$ cat config.mk
export PLATFORM = asap7
export DESIGN_NAME = instr_prefetch_queue
export DESIGN_NICKNAME = d
export VERILOG_FILES = /design/src/rtl/instr_prefetch_queue.sv
export SDC_FILE = /design/constraint.sdc
export NUM_CORES = 1
export LEC_CHECK = 0
export ABC_AREA = 1
export BUFFER_PORTS_ARGS = -buffer_cell BUFx2_ASAP7_75t_R
export CORE_MARGIN = 1.5
export CORE_UTILIZATION = 34
export CORNER = WC
export DETAILED_ROUTE_END_ITERATION = 7
export GPL_ROUTABILITY_DRIVEN = 0
export GPL_TIMING_DRIVEN = 0
export HOLD_SLACK_MARGIN = 12.0
export MAX_ROUTING_LAYER = M5
export PLACE_DENSITY = 0.55
export RECOVER_POWER = 25
export SLEW_MARGIN = 30
export SYNTH_ARGS = -nofsm -noshare
export SYNTH_HDL_FRONTEND = slang
export SYNTH_SLANG_ARGS = --single-unit
$ cat constraint.sdc
# times in ps, capacitances in fF
create_clock -name Clk -period 1150 [get_ports Clk]
set_clock_uncertainty 20 [all_clocks]
set_input_delay 230 -clock Clk [delete_from_list [all_inputs] [get_ports Clk]]
set_output_delay 230 -clock Clk [all_outputs]
set_load 5 [all_outputs]
$ cat src/rtl/instr_prefetch_queue.sv
`default_nettype none
// ============================================================================
//  Module   : instr_prefetch_queue
//  Purpose  : Instruction fetch front end. Issues in-order word fetches,
//             buffers returned words with their PC+4 in a small FIFO and
//             presents the head entry (show-ahead) to the IF_ID register.
//             Handles ID stall and branch/jump redirect with stale-response
//             dropping.
//  Options  : PREFETCH_STATS_EN adds bubble / flush statistics counters.
//  Revision : 1.0 - initial release
// ============================================================================
module instr_prefetch_queue #(
   parameter int          DEPTH    = 4,
   parameter int          MAX_OUT  = 4,
   parameter logic [31:0] RESET_PC = 32'h0000_0000
) (
   input  logic        Clk,
   input  logic        Reset,
   input  logic        ID_stall,
   input  logic        ID_PCSrc,
   input  logic [31:0] ID_new_PC,
   output logic        imem_req_valid,
   input  logic        imem_req_ready,
   output logic [31:0] imem_req_addr,
   input  logic        imem_resp_valid,
   input  logic [31:0] imem_resp_data,
   output logic [31:0] IF_Instruction,
   output logic [31:0] IF_PC4,
`ifdef PREFETCH_STATS_EN
   output logic [31:0] stat_bubbles,
   output logic [31:0] stat_flushes,
`endif
   output logic        IF_Valid
);

   localparam int PTR_W = $clog2(DEPTH);
   localparam int CNT_W = PTR_W + 1;
   localparam int OUT_W = $clog2(MAX_OUT) + 1;

   // Queue storage (data only, no reset needed: read only when occupied)
   logic [31:0]      instr_buf_q [DEPTH];
   logic [31:0]      pc4_buf_q   [DEPTH];

   logic [PTR_W-1:0] rd_ptr_q, rd_ptr_d;
   logic [PTR_W-1:0] wr_ptr_q, wr_ptr_d;
   logic [CNT_W-1:0] count_q, count_d;
   logic [OUT_W-1:0] outstanding_q, outstanding_d;
   logic [OUT_W-1:0] drop_q, drop_d;
   logic [31:0]      fetch_pc_q, fetch_pc_d;
   logic [31:0]      enq_pc_q, enq_pc_d;

   logic             resp_ok;
   logic             head_valid;
   logic             req_ok;
   logic             issue;
   logic             pop;
   logic             push;
   logic [31:0]      in_flight;

   // Per-cycle event decode: issue / response / pop / push qualifiers
   always_comb begin
      resp_ok    = imem_resp_valid && (outstanding_q != '0);
      head_valid = (count_q != '0);
      in_flight  = 32'(count_q) + 32'(outstanding_q);
      // Occupancy plus in-flight never exceeds DEPTH, so every response has a slot
      req_ok     = Reset && !ID_PCSrc
                   && (32'(outstanding_q) < 32'(MAX_OUT))
                   && (in_flight < 32'(DEPTH));
      issue      = req_ok && imem_req_ready;
      pop        = head_valid && !ID_stall && !ID_PCSrc;
      push       = resp_ok && (drop_q == '0) && !ID_PCSrc;
   end

   // Next-state computation for pointers, counters and PCs
   always_comb begin
      rd_ptr_d      = rd_ptr_q;
      wr_ptr_d      = wr_ptr_q;
      count_d       = count_q;
      fetch_pc_d    = fetch_pc_q;
      enq_pc_d      = enq_pc_q;
      drop_d        = drop_q;
      outstanding_d = outstanding_q + OUT_W'(issue) - OUT_W'(resp_ok);
      if (ID_PCSrc) begin
         // Flush: every request still in flight after this cycle is stale
         rd_ptr_d   = '0;
         wr_ptr_d   = '0;
         count_d    = '0;
         fetch_pc_d = ID_new_PC;
         enq_pc_d   = ID_new_PC;
         drop_d     = outstanding_d;
      end else begin
         if (issue) begin
            fetch_pc_d = fetch_pc_q + 32'd4;
         end
         if (push) begin
            wr_ptr_d = wr_ptr_q + PTR_W'(1);
            enq_pc_d = enq_pc_q + 32'd4;
         end
         if (pop) begin
            rd_ptr_d = rd_ptr_q + PTR_W'(1);
         end
         if (resp_ok && (drop_q != '0)) begin
            drop_d = drop_q - OUT_W'(1);
         end
         count_d = count_q + CNT_W'(push) - CNT_W'(pop);
      end
   end

   // Control state registers
   always_ff @(posedge Clk or negedge Reset) begin
      if (!Reset) begin
         rd_ptr_q      <= '0;
         wr_ptr_q      <= '0;
         count_q       <= '0;
         outstanding_q <= '0;
         drop_q        <= '0;
         fetch_pc_q    <= RESET_PC;
         enq_pc_q      <= RESET_PC;
      end else begin
         rd_ptr_q      <= rd_ptr_d;
         wr_ptr_q      <= wr_ptr_d;
         count_q       <= count_d;
         outstanding_q <= outstanding_d;
         drop_q        <= drop_d;
         fetch_pc_q    <= fetch_pc_d;
         enq_pc_q      <= enq_pc_d;
      end
   end

   // Queue storage write: response word and its PC+4
   always_ff @(posedge Clk) begin
      if (push) begin
         instr_buf_q[wr_ptr_q] <= imem_resp_data;
         pc4_buf_q[wr_ptr_q]   <= enq_pc_q + 32'd4;
      end
   end

   // Show-ahead outputs; when empty, PC4 reflects the next expected instruction
   always_comb begin
      imem_req_valid = req_ok;
      imem_req_addr  = fetch_pc_q;
      IF_Valid       = head_valid;
      IF_Instruction = head_valid ? instr_buf_q[rd_ptr_q] : 32'h0;
      IF_PC4         = head_valid ? pc4_buf_q[rd_ptr_q] : (enq_pc_q + 32'd4);
   end

`ifdef PREFETCH_STATS_EN
   logic [31:0] bubbles_q, bubbles_d;
   logic [31:0] flushes_q, flushes_d;

   // Saturating statistics counters
   always_comb begin
      bubbles_d = bubbles_q;
      flushes_d = flushes_q;
      if (!head_valid && !ID_stall && !ID_PCSrc && (bubbles_q != '1)) begin
         bubbles_d = bubbles_q + 32'd1;
      end
      if (ID_PCSrc && (flushes_q != '1)) begin
         flushes_d = flushes_q + 32'd1;
      end
   end

   // Statistics registers
   always_ff @(posedge Clk or negedge Reset) begin
      if (!Reset) begin
         bubbles_q <= '0;
         flushes_q <= '0;
      end else begin
         bubbles_q <= bubbles_d;
         flushes_q <= flushes_d;
      end
   end

   assign stat_bubbles = bubbles_q;
   assign stat_flushes = flushes_q;
`endif

   // A response with nothing outstanding is a memory protocol error; it is ignored
   a_no_orphan_resp : assert property (@(posedge Clk) disable iff (!Reset)
      imem_resp_valid |-> (outstanding_q != '0));

endmodule
`default_nettype wire

Yosys cells after proc, flatten, opt, wreduce, memory -nomap -nowiden
Memory sizes are Yosys's and may differ from the RTL's.
Cells that the tools add are included.
{"block": "word_totals", "ramBits": 256, "mem_count": 2, "wordCells": 56, "input_bits": 70, "out_inout_bits": 98, "register_bits": 77}
{"block": "op_classes", "muxes": 15, "reduce_logical": 20, "n_lt_le_gt_ge": 2, "add_sub_neg": 10}
{"memory": "instr_buf_q", "depth": 4, "width": 32, "rd": 1, "rd_ports_with_merged_regs": 0, "wr": 1, "line": "41", "source": "logic [31:0] instr_buf_q [DEPTH];"}
{"memory": "pc4_buf_q", "depth": 4, "width": 32, "rd": 1, "rd_ports_with_merged_regs": 0, "wr": 1, "line": "42", "source": "logic [31:0] pc4_buf_q [DEPTH];"}
{"operator": "$mux 32", "n": 6}
{"operator": "$add 32x3->32 const B", "n": 2}
{"operator": "$logic_and 1x1->1", "n": 10}
{"operator": "$mux 3", "n": 3}
{"operator": "$reduce_bool 3->1", "n": 3}
{"operator": "$mux 2", "n": 4}
{"operator": "$reduce_bool 2->1", "n": 4}
{"operator": "$add 3x1->3", "n": 2}
{"operator": "$sub 3x1->3", "n": 2}
{"operator": "$add 2x1->2 const B", "n": 2}
{"operator": "$add 3x3->4", "n": 1}
{"operator": "$lt 4x3->1 const B", "n": 1}
{"operator": "$logic_not 3->1", "n": 1}
{"operator": "$lt 3x3->1 const B", "n": 1}
{"operator": "$sub 3x1->3 const B", "n": 1}
{"operator": "$logic_not 1->1", "n": 2}
{"operator": "$mux 1", "n": 2}

Depth between registers and ports, before layout
Gate-level depths: netlist of run 1.
{"block": "depth", "word_depth": 8, "ltp_mapped": 12, "depth_no_buf": 12}

Worst setup path after synthesis of run 1
Ideal clock, no wire load.
{"block": "synth_timing", "kind": "register to output", "start": "register enq_pc_q[3]", "end": "output IF_PC4[31]", "arrival_time_ps": 438.7, "path_stages_with_launch": 9, "t_required_ps": 900.0, "slack_ps": 461.3, "n_path_buf": 0, "path_cell_list": "DFFASRHQNx1 > NOR3x2 > NAND2x2 > NOR3x1 > NAND2x1 > NOR2x1 > AOI21x1 > NOR2x1 > AOI21x1"}
{"block": "synth_via", "elab_chain_cells": 2}
{"item": "start, declared", "line": "50", "source": "logic [31:0] enq_pc_q, enq_pc_d;"}
{"item": "start signal, assigned", "line": "126", "source": "enq_pc_q <= enq_pc_d;"}
{"item": "$add 32x3->32", "line": "144", "source": "IF_PC4 = head_valid ? pc4_buf_q[rd_ptr_q] : (enq_pc_q + 32'd4);"}
{"item": "$mux 32", "line": "144"}
{"item": "end, declared", "line": "28", "source": "output logic [31:0] IF_PC4,"}
No other way between the ends.

Worst setup path in the final report of run 1
{"block": "layout_timing", "start": "register rd_ptr_q[0]", "end": "output IF_Instruction[19]"}
{"block": "layout_via", "elab_chain_cells": 2}
{"item": "start, declared", "line": "44", "source": "logic [PTR_W-1:0] rd_ptr_q, rd_ptr_d;"}
{"item": "start signal, assigned", "line": "120", "source": "rd_ptr_q <= rd_ptr_d;"}
{"item": "$mem_v2 4x32"}
{"item": "$mux 32", "line": "143", "source": "IF_Instruction = head_valid ? instr_buf_q[rd_ptr_q] : 32'h0;"}
{"item": "end, declared", "line": "27", "source": "output logic [31:0] IF_Instruction,"}
No other way between the ends.

==> impl_metrics.csv, run 1 <==
group,metric,value,unit
hold_path,hold_path_class,"flip-flop to flip-flop",
logic_synthesis,synth_area,243.2,µm²
grt,grt_pass1_wl,9402,µm
routing,vias,17378,
power_and_ir_drop,power.total,1.116,mW
sta,rsz0062_at_grt,"false",
worst_setup_path,crit_fanout,10,
layout,n_fill_cell,3555,
worst_setup_path,path_delay_family,"buffers and inverters",
worst_setup_path,cp.arrival,676,ps
layout,syn2layout_area_growth,12.46,%
worst_setup_path,required,900,ps
logic_synthesis,synth.area.top_cells,"DFFHQNx1, AO21x1, DFFASRHQNx1",
floorplanning,die_h,29.75,µm
layout,fin_nets,2184,
routing,dr_wl_m4,486,µm
routing,routedWlPerCell,2.688,µm
worst_setup_path,crit_path_cell_trace,"BUFx2, INVx1, BUFx2, BUFx2, BUFx2, AO21x1, AOI21x1, BUFx2",
logic_synthesis,syn_inst,1847,
run_status,status,"complete, no violations",
logic_synthesis,ys_seq_area_frac,0.4238,
logic_synthesis,async_flop_share,0.2266,
routing,detail_route.first_pass.iterations,4,
clock_network,clock_latency,132,ps
routing,drc,0,
grt,track_usage,0.1089,
logic_synthesis,yosys_register_bits,331,
layout,layout-drive-gt1-share,0.2476,
clock_network,clockBufferDepth,3,
worst_setup_path,critPathBufInv,6,
placed_design,place_area,266.6,µm²
placed_design,dp_hpwl,4747,µm
power_and_ir_drop,leakage,3233,nW
logic_synthesis,ys_types,42,
layout,layout_commonest_cell,"AO21x1",
floorplanning,die_area,884.9,µm²
routing,wl_m3,2999,µm
clock_network,cts_tree,"done",
layout,diodes,0,
routing,wl,6371,µm
floorplanning,core,707.3,µm²
logic_synthesis,netlist.area_leader.share,0.3069,
placed_design,portBuffers,166,
sta,worstMarginPinSlew,203.1,ps
logic_synthesis,yosys.area.top_type,"DFFHQNx1",
worst_setup_path,critPathMostFrequentCell,"BUFx2",
sta,period_share,0.8055,
worst_setup_path,critical-path-max-stage-delay,88,ps
routing,drtIter0Drc,270,
layout,final_util,0.3868,
logic_synthesis,ys_warn_count,1,
clock_network,clkTransAtPathRegs,24,ps
grt,grt_max_degree,30,
sta,setup-violations-final,0,
sta,final_hold_viol_count,0,
clock_network,cts_sinks,331,
sta,min_period,926.3,ps
sta,drv_slew,0,
grt,overflow,0,
floorplanning,initial_core_util,0.3439,
routing,wl_m2,2759,µm
layout,final_cell_area,273.6,µm²
floorplanning,rows,98,
layout,final_cell_mix,"AO21x1, NOR2x1, BUFx2",
power_and_ir_drop,power.density,4079,nW/µm²
routing,viasPerCell,7.332,
clock_network,cts_setup_buffers,0,
sta,max_freq,1080,MHz
clock_network,cts-root-buf,"BUFx8",
clock_network,cts_made_buffers,20,
logic_synthesis,synth.avg_cell_area,0.1317,µm²
worst_setup_path,end_kind,"output pin",
logic_synthesis,synth_ff_type,"DFFHQNx1",
sta,tns,0,ps
worst_setup_path,path_class,"flip-flop to output pin",
floorplanning,die_width,29.75,µm
power_and_ir_drop,vdd_ir_drop_max,0.001941,V
job,max_cap_violations,0,
clock_network,htree_num_levels,1,
clock_network,cts_hold_buf,0,
sta,slew-limit-headroom,0.3654,
grt,grt_pass1_vias,15904,
worst_setup_path,startpoint_type,"flip-flop",
floorplanning,io_pins,168,
worst_setup_path,slowest_stage,"DFFASRHQNx1",
clock_network,cts_resized,0,
routing,postRouteAntennaNets,0,
synth_stat cells, types with 2 or more instances:
library cell,instances
AO21x1,466
NOR2x1,258
DFFHQNx1,256
AOI21x1,116
INVx1,112
AND2x2,95
NAND2x1,78
DFFASRHQNx1,75
BUFx2,73
OAI21x1,63
OA21x2,41
BUFx3,35
XOR2x2,30
AND3x1,27
OR3x1,15
BUFx6f,11
AO221x1,10
NAND3x1,10
AO32x1,9
AND4x1,7
NAND2x2,6
OA211x2,6
BUFx12f,5
NOR3x1,5
INVx2,4
INVx3,4
OR2x2,4
OR4x1,4
AND3x2,3
BUFx4f,3
AO22x1,2
FAx1,2
NAND3x2,2
XNOR2x2,2
metal layers:
metal  track usage  share of wire  vias to the layer above
M2          0.2103           0.43                     9837
M3          0.1670           0.47                      850
M6               -              0                        0
M1               -              -                     6602
M7               -              0                        -
M5         0.01128          0.020                        0
M4         0.01804          0.076                       89
registers in the layout, indices dropped and copies added (netlist names), 3 cells and up:
signal         flops
outstanding_q      3
drop_q             3
enq_pc_q          31
instr_buf_q      128
imem_req_addr     31
count_q            3
pc4_buf_q        128
where the power goes:
| part | total, mW | switching, mW | leakage [nW] | internal (mW) |
|---|---|---|---|---|
| combinational | 0.490 | 0.275 | 2050 | 0.212 |
| clock | 0.213 | 0.0972 | 178 | 0.116 |
| sequential | 0.413 | 0.0442 | 1010 | 0.368 |
worst register-to-register path, stage delays in order (launching register included):
cell and delay [ps]:
DFFASRHQNx1 121, NAND2x1 30, OA21x2 49, AND3x1 62
AND3x1 47, BUFx2 52, INVx1 62, BUFx2 77
AND2x2 48, AOI21x1 17
path summary, 6_finish.rpt:
| check | cells past startpoint | startpoint | end | slack, ps |
|---|---|---|---|---|
| max in group asynchronous | 3 | Reset | imem_req_addr[27] | 733 |
| min reg2reg | 1 | pc4_buf_q[3][15] | pc4_buf_q[3][15] | 57 |
| max | 8 | rd_ptr_q[0] | IF_Instruction[19] | 224 |
| min in group asynchronous | 1 | Reset | outstanding_q[0] | 92 |
| max reg2reg | 9 | outstanding_q[1] | pc4_buf_q[0][28] | 533 |
| min | 1 | pc4_buf_q[3][15] | pc4_buf_q[3][15] | 57 |
kinds of logic after synthesis:
group                    count (synthesis)  synth area share
adder cells (fa/ha/maj)                  3          0.002218
XOR/XNOR                                32           0.02110
AO/OA/AOI/OAI                          714            0.2855
AND/OR/NAND/NOR                        519            0.1970
buffers and inverters                  247           0.07019
flip-flops                             331            0.4238
other                                    1         0.0001798
through the flow:
stage | hold WS (ps) | std cells | worst slack [ps]
6_report | 56.91 | 2370 | 223.7
3_3_place_gp | 55.57 | 2333 | 179.9
3_5_place_dp | 56.88 | 2336 | 375.2
5_1_grt | 62.82 | 2370 | 197.8
4_1_cts | 56.97 | 2370 | 231.5
2_1_floorplan | 54.00 | 1921 | 461.3
layout make-up:
type                            instances  area [µm²]  area share
Buffer                                127       11.30     0.04131
Clock buffer                           29       7.961     0.02910
Clock inverter                          5      0.4082    0.001492
Inverter                              120       5.365     0.01961
Multi-Input combinational cell       1268       122.7      0.4484
Sequential cell                       331       103.1      0.3768
Tap cell                              246       7.173     0.02622
Tie cell                               75       3.281     0.01199
Timing Repair Buffer                  169       12.32     0.04504
(Power assumes the default switching activity.)
==> run 2, diff against run 1 <==
Settings changed: PLACE_DENSITY 0.55 to 0.56.
Clock period 1150 ps to 850 ps, I/O delays scaled along.
==> run 2 against run 1 <==
Net effect:
- total power rose by 34%
- die area did not move
- flip-flop and latch count did not move
- setup slack got worse by 190 ps
- first-iteration DRC count rose by 47%
==> impl_metrics.csv, run 2 (same netlist as run 1, synthesis figures left out) <==
group,metric,value,unit
run_status,status,"complete, no violations",
floorplanning,io_pins,168,
floorplanning,initial_core_util,0.3439,
routing,drc,0,
sta,drv_slew,0,
clock_network,cts-root-buf,"BUFx8",
grt,overflow,0,
sta,rsz0062_at_grt,"false",
sta,fin_ws,29.03,ps
clock_network,cts_hold_buf,0,
hold_path,hold_path_class,"primary input to async pin",
worst_setup_path,worstReg2RegEnd,"instr_buf_q[1][28]",
routing,detail_route.first_pass.iterations,5,
layout,diodes,0,
worst_setup_path,cp.depth,6,
floorplanning,die_area,884.9,µm²
floorplanning,rows,98,
clock_network,cts_tree,"done",
clock_network,clock_latency,133,ps
routing,postRouteAntennaNets,0,
worst_setup_path,critPathBufInv,4,
sta,min_period,821.0,ps
grt,grt_pass1_vias,15970,
job,max_cap_violations,0,
power_and_ir_drop,vdd_ir_drop_max,0.002377,V
layout,syn2layout_area_growth,12.29,%
floorplanning,die_h,29.75,µm
worst_setup_path,path_delay_family,"buffers and inverters",
placed_design,dp_hpwl,4749,µm
worst_setup_path,regToRegSetupSlack,195,ps
grt,track_usage,0.1095,
worst_setup_path,path_class,"flip-flop to output pin",
worst_setup_path,cp.arrival,631,ps
grt,grt_pass1_wl,9463,µm
worst_setup_path,reg2reg_from,"outstanding_q[1]",
sta,worstMarginPinSlew,186.8,ps
power_and_ir_drop,power.density,5470,nW/µm²
layout,reg_top3,"instr_buf_q: 128 flops, pc4_buf_q: 128 flops",
worst_setup_path,critical-path-max-stage-delay,133,ps
routing,drtIter0Drc,397,
clock_network,htree_num_levels,1,
power_and_ir_drop,leakage,3207,nW
placed_design,portBuffers,166,
floorplanning,core,707.3,µm²
clock_network,cts_sinks,331,
sta,max_freq,1218,MHz
layout,final_util,0.3862,
worst_setup_path,required,660,ps
routing,wl,6392,µm
layout,layout_commonest_cell,"AO21x1",
sta,period_share,0.9659,
placed_design,dp_slack,136.9,ps
worst_setup_path,crit_path_cell_trace,"INVx1, BUFx2, BUFx2, AO32x1, AO21x1, BUFx2",
routing,viasPerCell,7.347,
clock_network,cts_made_buffers,20,
layout,fin_nets,2185,
clock_network,clockBufferDepth,3,
worst_setup_path,slowest_stage,"DFFASRHQNx1",
sta,final_hold_viol_count,0,
worst_setup_path,startpoint_type,"flip-flop",
worst_setup_path,crit_fanout,10,
routing,vias,17413,
clock_network,clkTransAtPathRegs,24,ps
sta,slew-limit-headroom,0.4163,
routing,routedWlPerCell,2.697,µm
worst_setup_path,end_kind,"output pin",
grt,grt_max_degree,27,
layout,final_cell_mix,"AO21x1, BUFx2, NOR2x1, DFFHQNx1, AOI21x1",
sta,setup-violations-final,0,
power_and_ir_drop,power.total,1.494,mW
worst_setup_path,r2r_cells,8,
layout,layout-drive-gt1-share,0.2491,
floorplanning,die_width,29.75,µm
worst_setup_path,critPathMostFrequentCell,"BUFx2",
[run 2: cell types whose count changed in the layout (fill, tap and decap cells not counted), moves of 2 or more]
cell    before  now
NOR2x2       1    3
BUFx3       24   28
BUFx24       2    0
NOR2x1     258  256
[run 2: worst max path at each step]
stage                            from  slack (ps)    endpoint
final                     rd_ptr_q[1]          29   IF_PC4[7]
after global routing      enq_pc_q[6]        0.03  IF_PC4[31]
after CTS                 enq_pc_q[6]           4  IF_PC4[31]
after detailed placement  enq_pc_q[3]         137  IF_PC4[31]
after global placement          Reset         -57   drop_q[1]
after floorplan           enq_pc_q[3]         221  IF_PC4[31]
[run 2: final cells by class]
cell class                 instances  area, µm²
clock buffer                      29      7.363
tie                               75      3.281
clock inverter                     4     0.5832
sequential                       331      103.1
fill                            3530      434.1
timing repair buffer             170      12.39
inverter                         120      5.380
buffer                           127      11.05
tap                              246      7.173
multi-input combinational       1268      122.8
[run 2: stage by stage]
stage	hold WS, ps	instances	setup TNS (ps)	cell area [µm²]
after detailed placement	57.24	2336	0	266.7
after global routing	18.69	2370	0	273.1
after floorplan	54.00	1921	0	246.5
after global placement	55.47	2333	-89.46	265.8
final	22.63	2370	0	273.1
after CTS	13.17	2370	0	274.7
[run 2: where the power goes]
part	total [mW]	switching (mW)	internal (mW)
sequential	0.559	0.0600	0.498
clock	0.271	0.128	0.143
combinational	0.664	0.374	0.288
total	1.49	0.562	0.929
[run 2: repair_timing]
item | 4_1_cts | 5_1_grt
setup buffers | 1 | 0
endpoints found under the hold margin | 0 | 0
resized for setup | 1 | 4
endpoints found under the setup margin | 11 | 13
cloned | 0 | 0
pin swaps | 0 | 1
[run 2: routing by layer]
metal  global-route usage  wire (µm)  up-vias
M7                      -          0        -
M6                      -          0        0
M5                0.01212        139        0
M4                0.02053        535      104
M3                 0.1644       2957      919
M2                 0.2129       2760     9787
M1                      -          -     6603
[run 2: worst reg2reg max path, stage delays in order (launching register included)]
cell	delay, ps
DFFASRHQNx1	118
NAND2x1	29
OA21x2	50
AND3x1	63
BUFx2	62
AND3x1	67
BUFx2	88
BUFx2	85
AO21x1	44
==> run 3, diff against run 2 <==
Settings changed: CTS_BUF_LIST set to BUFx8_ASAP7_75t_R.
==> run 3 against run 2 <==
Net effect:
- total power rose by 1.2%
- worst hold slack improved by 9.3 ps
- utilization rose by 0.22 points
- largest power group unchanged
- critical endpoint is now IF_PC4[31]
- wire length rose by 1.3%
- register-to-register slack got worse by 4 ps
- non-clock buffer count did not move
- global-route usage rose by 0.20 points
- flip-flop and latch count did not move
==> impl_metrics.csv, run 3 (same netlist as run 1, synthesis figures left out) <==
group,metric,value,unit
run_status,status,"complete, no violations",
power_and_ir_drop,p_sw,0.5678,mW
layout,layout-drive-gt1-share,0.2540,
worst_setup_path,slowest_stage,"DFFASRHQNx1",
worst_setup_path,critPathBufInv,1,
power_and_ir_drop,swShare,0.3757,
grt,grt_max_degree,27,
sta,drv_slew,0,
routing,wl,6472,µm
sta,period_share,0.9577,
clock_network,cts_tree,"done",
power_and_ir_drop,seqPwrFrac,0.370,
layout,layout_commonest_cell,"AO21x1",
sta,tns,0,ps
power_and_ir_drop,vdd_ir_drop_max,0.002487,V
routing,viasPerCell,7.300,
worst_setup_path,required,660,ps
grt,overflow,0,
floorplanning,rows,98,
sta,whs,31.96,ps
sta,worstMarginPinSlew,183.6,ps
worst_setup_path,crit_path_cell_trace,"NOR3x1, NAND2x2, NOR3x1, NAND2x1, NOR2x1, AOI21x1, NOR2x2, AOI21x1, BUFx2",
grt,track_usage,0.1115,
sta,fin_ws,35.94,ps
routing,wl_m2,2779,µm
placed_design,placedCellCount,2336,
routing,wl_m3,2974,µm
layout,syn2layout_area_growth,12.93,%
placed_design,dp_slack,136.9,ps
layout,fin_cells,2411,
sta,final_hold_viol_count,0,
power_and_ir_drop,p_int,0.9403,mW
worst_setup_path,path_class,"flip-flop to output pin",
floorplanning,core,707.3,µm²
clock_network,clock_latency,124,ps
placed_design,dp_hpwl,4749,µm
floorplanning,initial_core_util,0.3439,
sta,setup-violations-final,0,
routing,postRouteAntennaNets,0,
floorplanning,io_pins,168,
power_and_ir_drop,power.total,1.511,mW
worst_setup_path,path_delay_family,"simple AND/OR/NAND/NOR gates",
clock_network,cts-root-buf,"BUFx8",
sta,min_period,814.1,ps
power_and_ir_drop,power.density,5502,nW/µm²
floorplanning,die_area,884.9,µm²
sta,max_freq,1228,MHz
clock_network,htree_num_levels,2,
routing,vias,17601,
job,max_cap_violations,0,
grt,grt_pass1_wl,9575,µm
layout,reg_top3,"instr_buf_q: 128 flops, pc4_buf_q: 128 flops",
routing,drc,0,
layout,fin_nets,2207,
floorplanning,die_h,29.75,µm
placed_design,portBuffers,166,
grt,grt_pass1_vias,16197,
clock_network,cts_sinks,331,
power_and_ir_drop,power.share.combinational,0.440,
routing,detail_route.first_pass.iterations,4,
clock_network,clkTransAtPathRegs,22,ps
sta,rsz0062_at_grt,"false",
worst_setup_path,end_kind,"output pin",
floorplanning,die_width,29.75,µm
worst_setup_path,cp.arrival,624,ps
layout,diodes,0,
power_and_ir_drop,leakage,3206,nW
clock_network,clockBufferDepth,3,
routing,drtIter0Drc,386,
hold_path,hold_path_class,"primary input to async pin",
power_and_ir_drop,p_clk_frac,0.190,
routing,dr_wl_m4,552,µm
routing,routedWlPerCell,2.684,µm
worst_setup_path,crit_fanout,6,
worst_setup_path,critical-path-max-stage-delay,113,ps
clock_network,cts_made_buffers,42,
layout,final_cell_mix,"AO21x1, NOR2x1, BUFx2, DFFHQNx1, INVx1",
worst_setup_path,regToRegSetupSlack,191,ps
worst_setup_path,startpoint_type,"flip-flop",
sta,slew-limit-headroom,0.4263,
-- run 3: cell count changes in the layout (fill, tap and decap cells not counted), sizes merged --
cell	previous run	this run
BUF	326	345
CKINVDC	1	0
INV	123	146
-- run 3: cell type report --
class | count | area, µm²
clock buffers | 48 | 8.398
inverters | 120 | 5.409
clock inverters | 26 | 1.283
tie cells | 75 | 3.281
flip-flops and latches | 331 | 103.1
multi-input cells | 1268 | 122.8
well taps | 246 | 7.173
plain buffers | 127 | 10.91
repair buffers | 170 | 12.39
fillers | 3571 | 432.6
-- run 3: timing repair --
item / 4_1_cts / 5_1_grt
setup buffers: 0 / 1
setup endpoints to repair: 0 / 15
hold buffers: 0 / 0
resized for setup: 0 / 3
-- run 3: stage by stage --
step | utilization | instance area, µm²
floorplan | - | 246.5
global placement | 0.3757 | 265.8
detailed placement | 0.3771 | 266.7
CTS | 0.3908 | 276.4
global route | 0.3884 | 274.7
finish | 0.3884 | 274.7
-- run 3: final timing paths --
kind                                            to  cells after the start              from
worst max register to register  instr_buf_q[1][25]                      9  outstanding_q[1]
worst max-delay path                    IF_PC4[31]                      9       enq_pc_q[6]
worst min-delay path                     drop_q[2]                      1             Reset
worst min register to register    pc4_buf_q[3][15]                      1  pc4_buf_q[3][15]
max in group asynchronous             enq_pc_q[23]                      3             Reset
min in group Clk                  pc4_buf_q[3][15]                      1  pc4_buf_q[3][15]
-- run 3: worst reg2reg max path, stage delays in order (launching register included) --
cell and delay, ps:
DFFASRHQNx1 118, NAND2x1 29, OA21x2 50, AND3x1 62, BUFx2 62, AND3x1 66
BUFx2 84, BUFx2 90, NOR2x1 34, AO21x1 36
-- run 3: metal layers --
metal  track usage  share of wire  vias to the layer above
M7               -              0                        -
M6               -              0                        0
M5         0.01674          0.026                        0
M4         0.02297          0.085                      133
M3          0.1640           0.46                      921
M2          0.2152           0.43                     9881
M1               -              -                     6666
-- run 3: power by group through the flow --
stage                     clock network [mW]  logic, mW  registers [mW]
after floorplan                            0      0.527           0.563
after global placement                     0      0.666           0.569
after detailed placement                   0      0.671           0.570
after CTS                              0.291      0.673           0.559
after global routing                   0.305      0.699           0.565
final                                  0.287      0.664           0.560
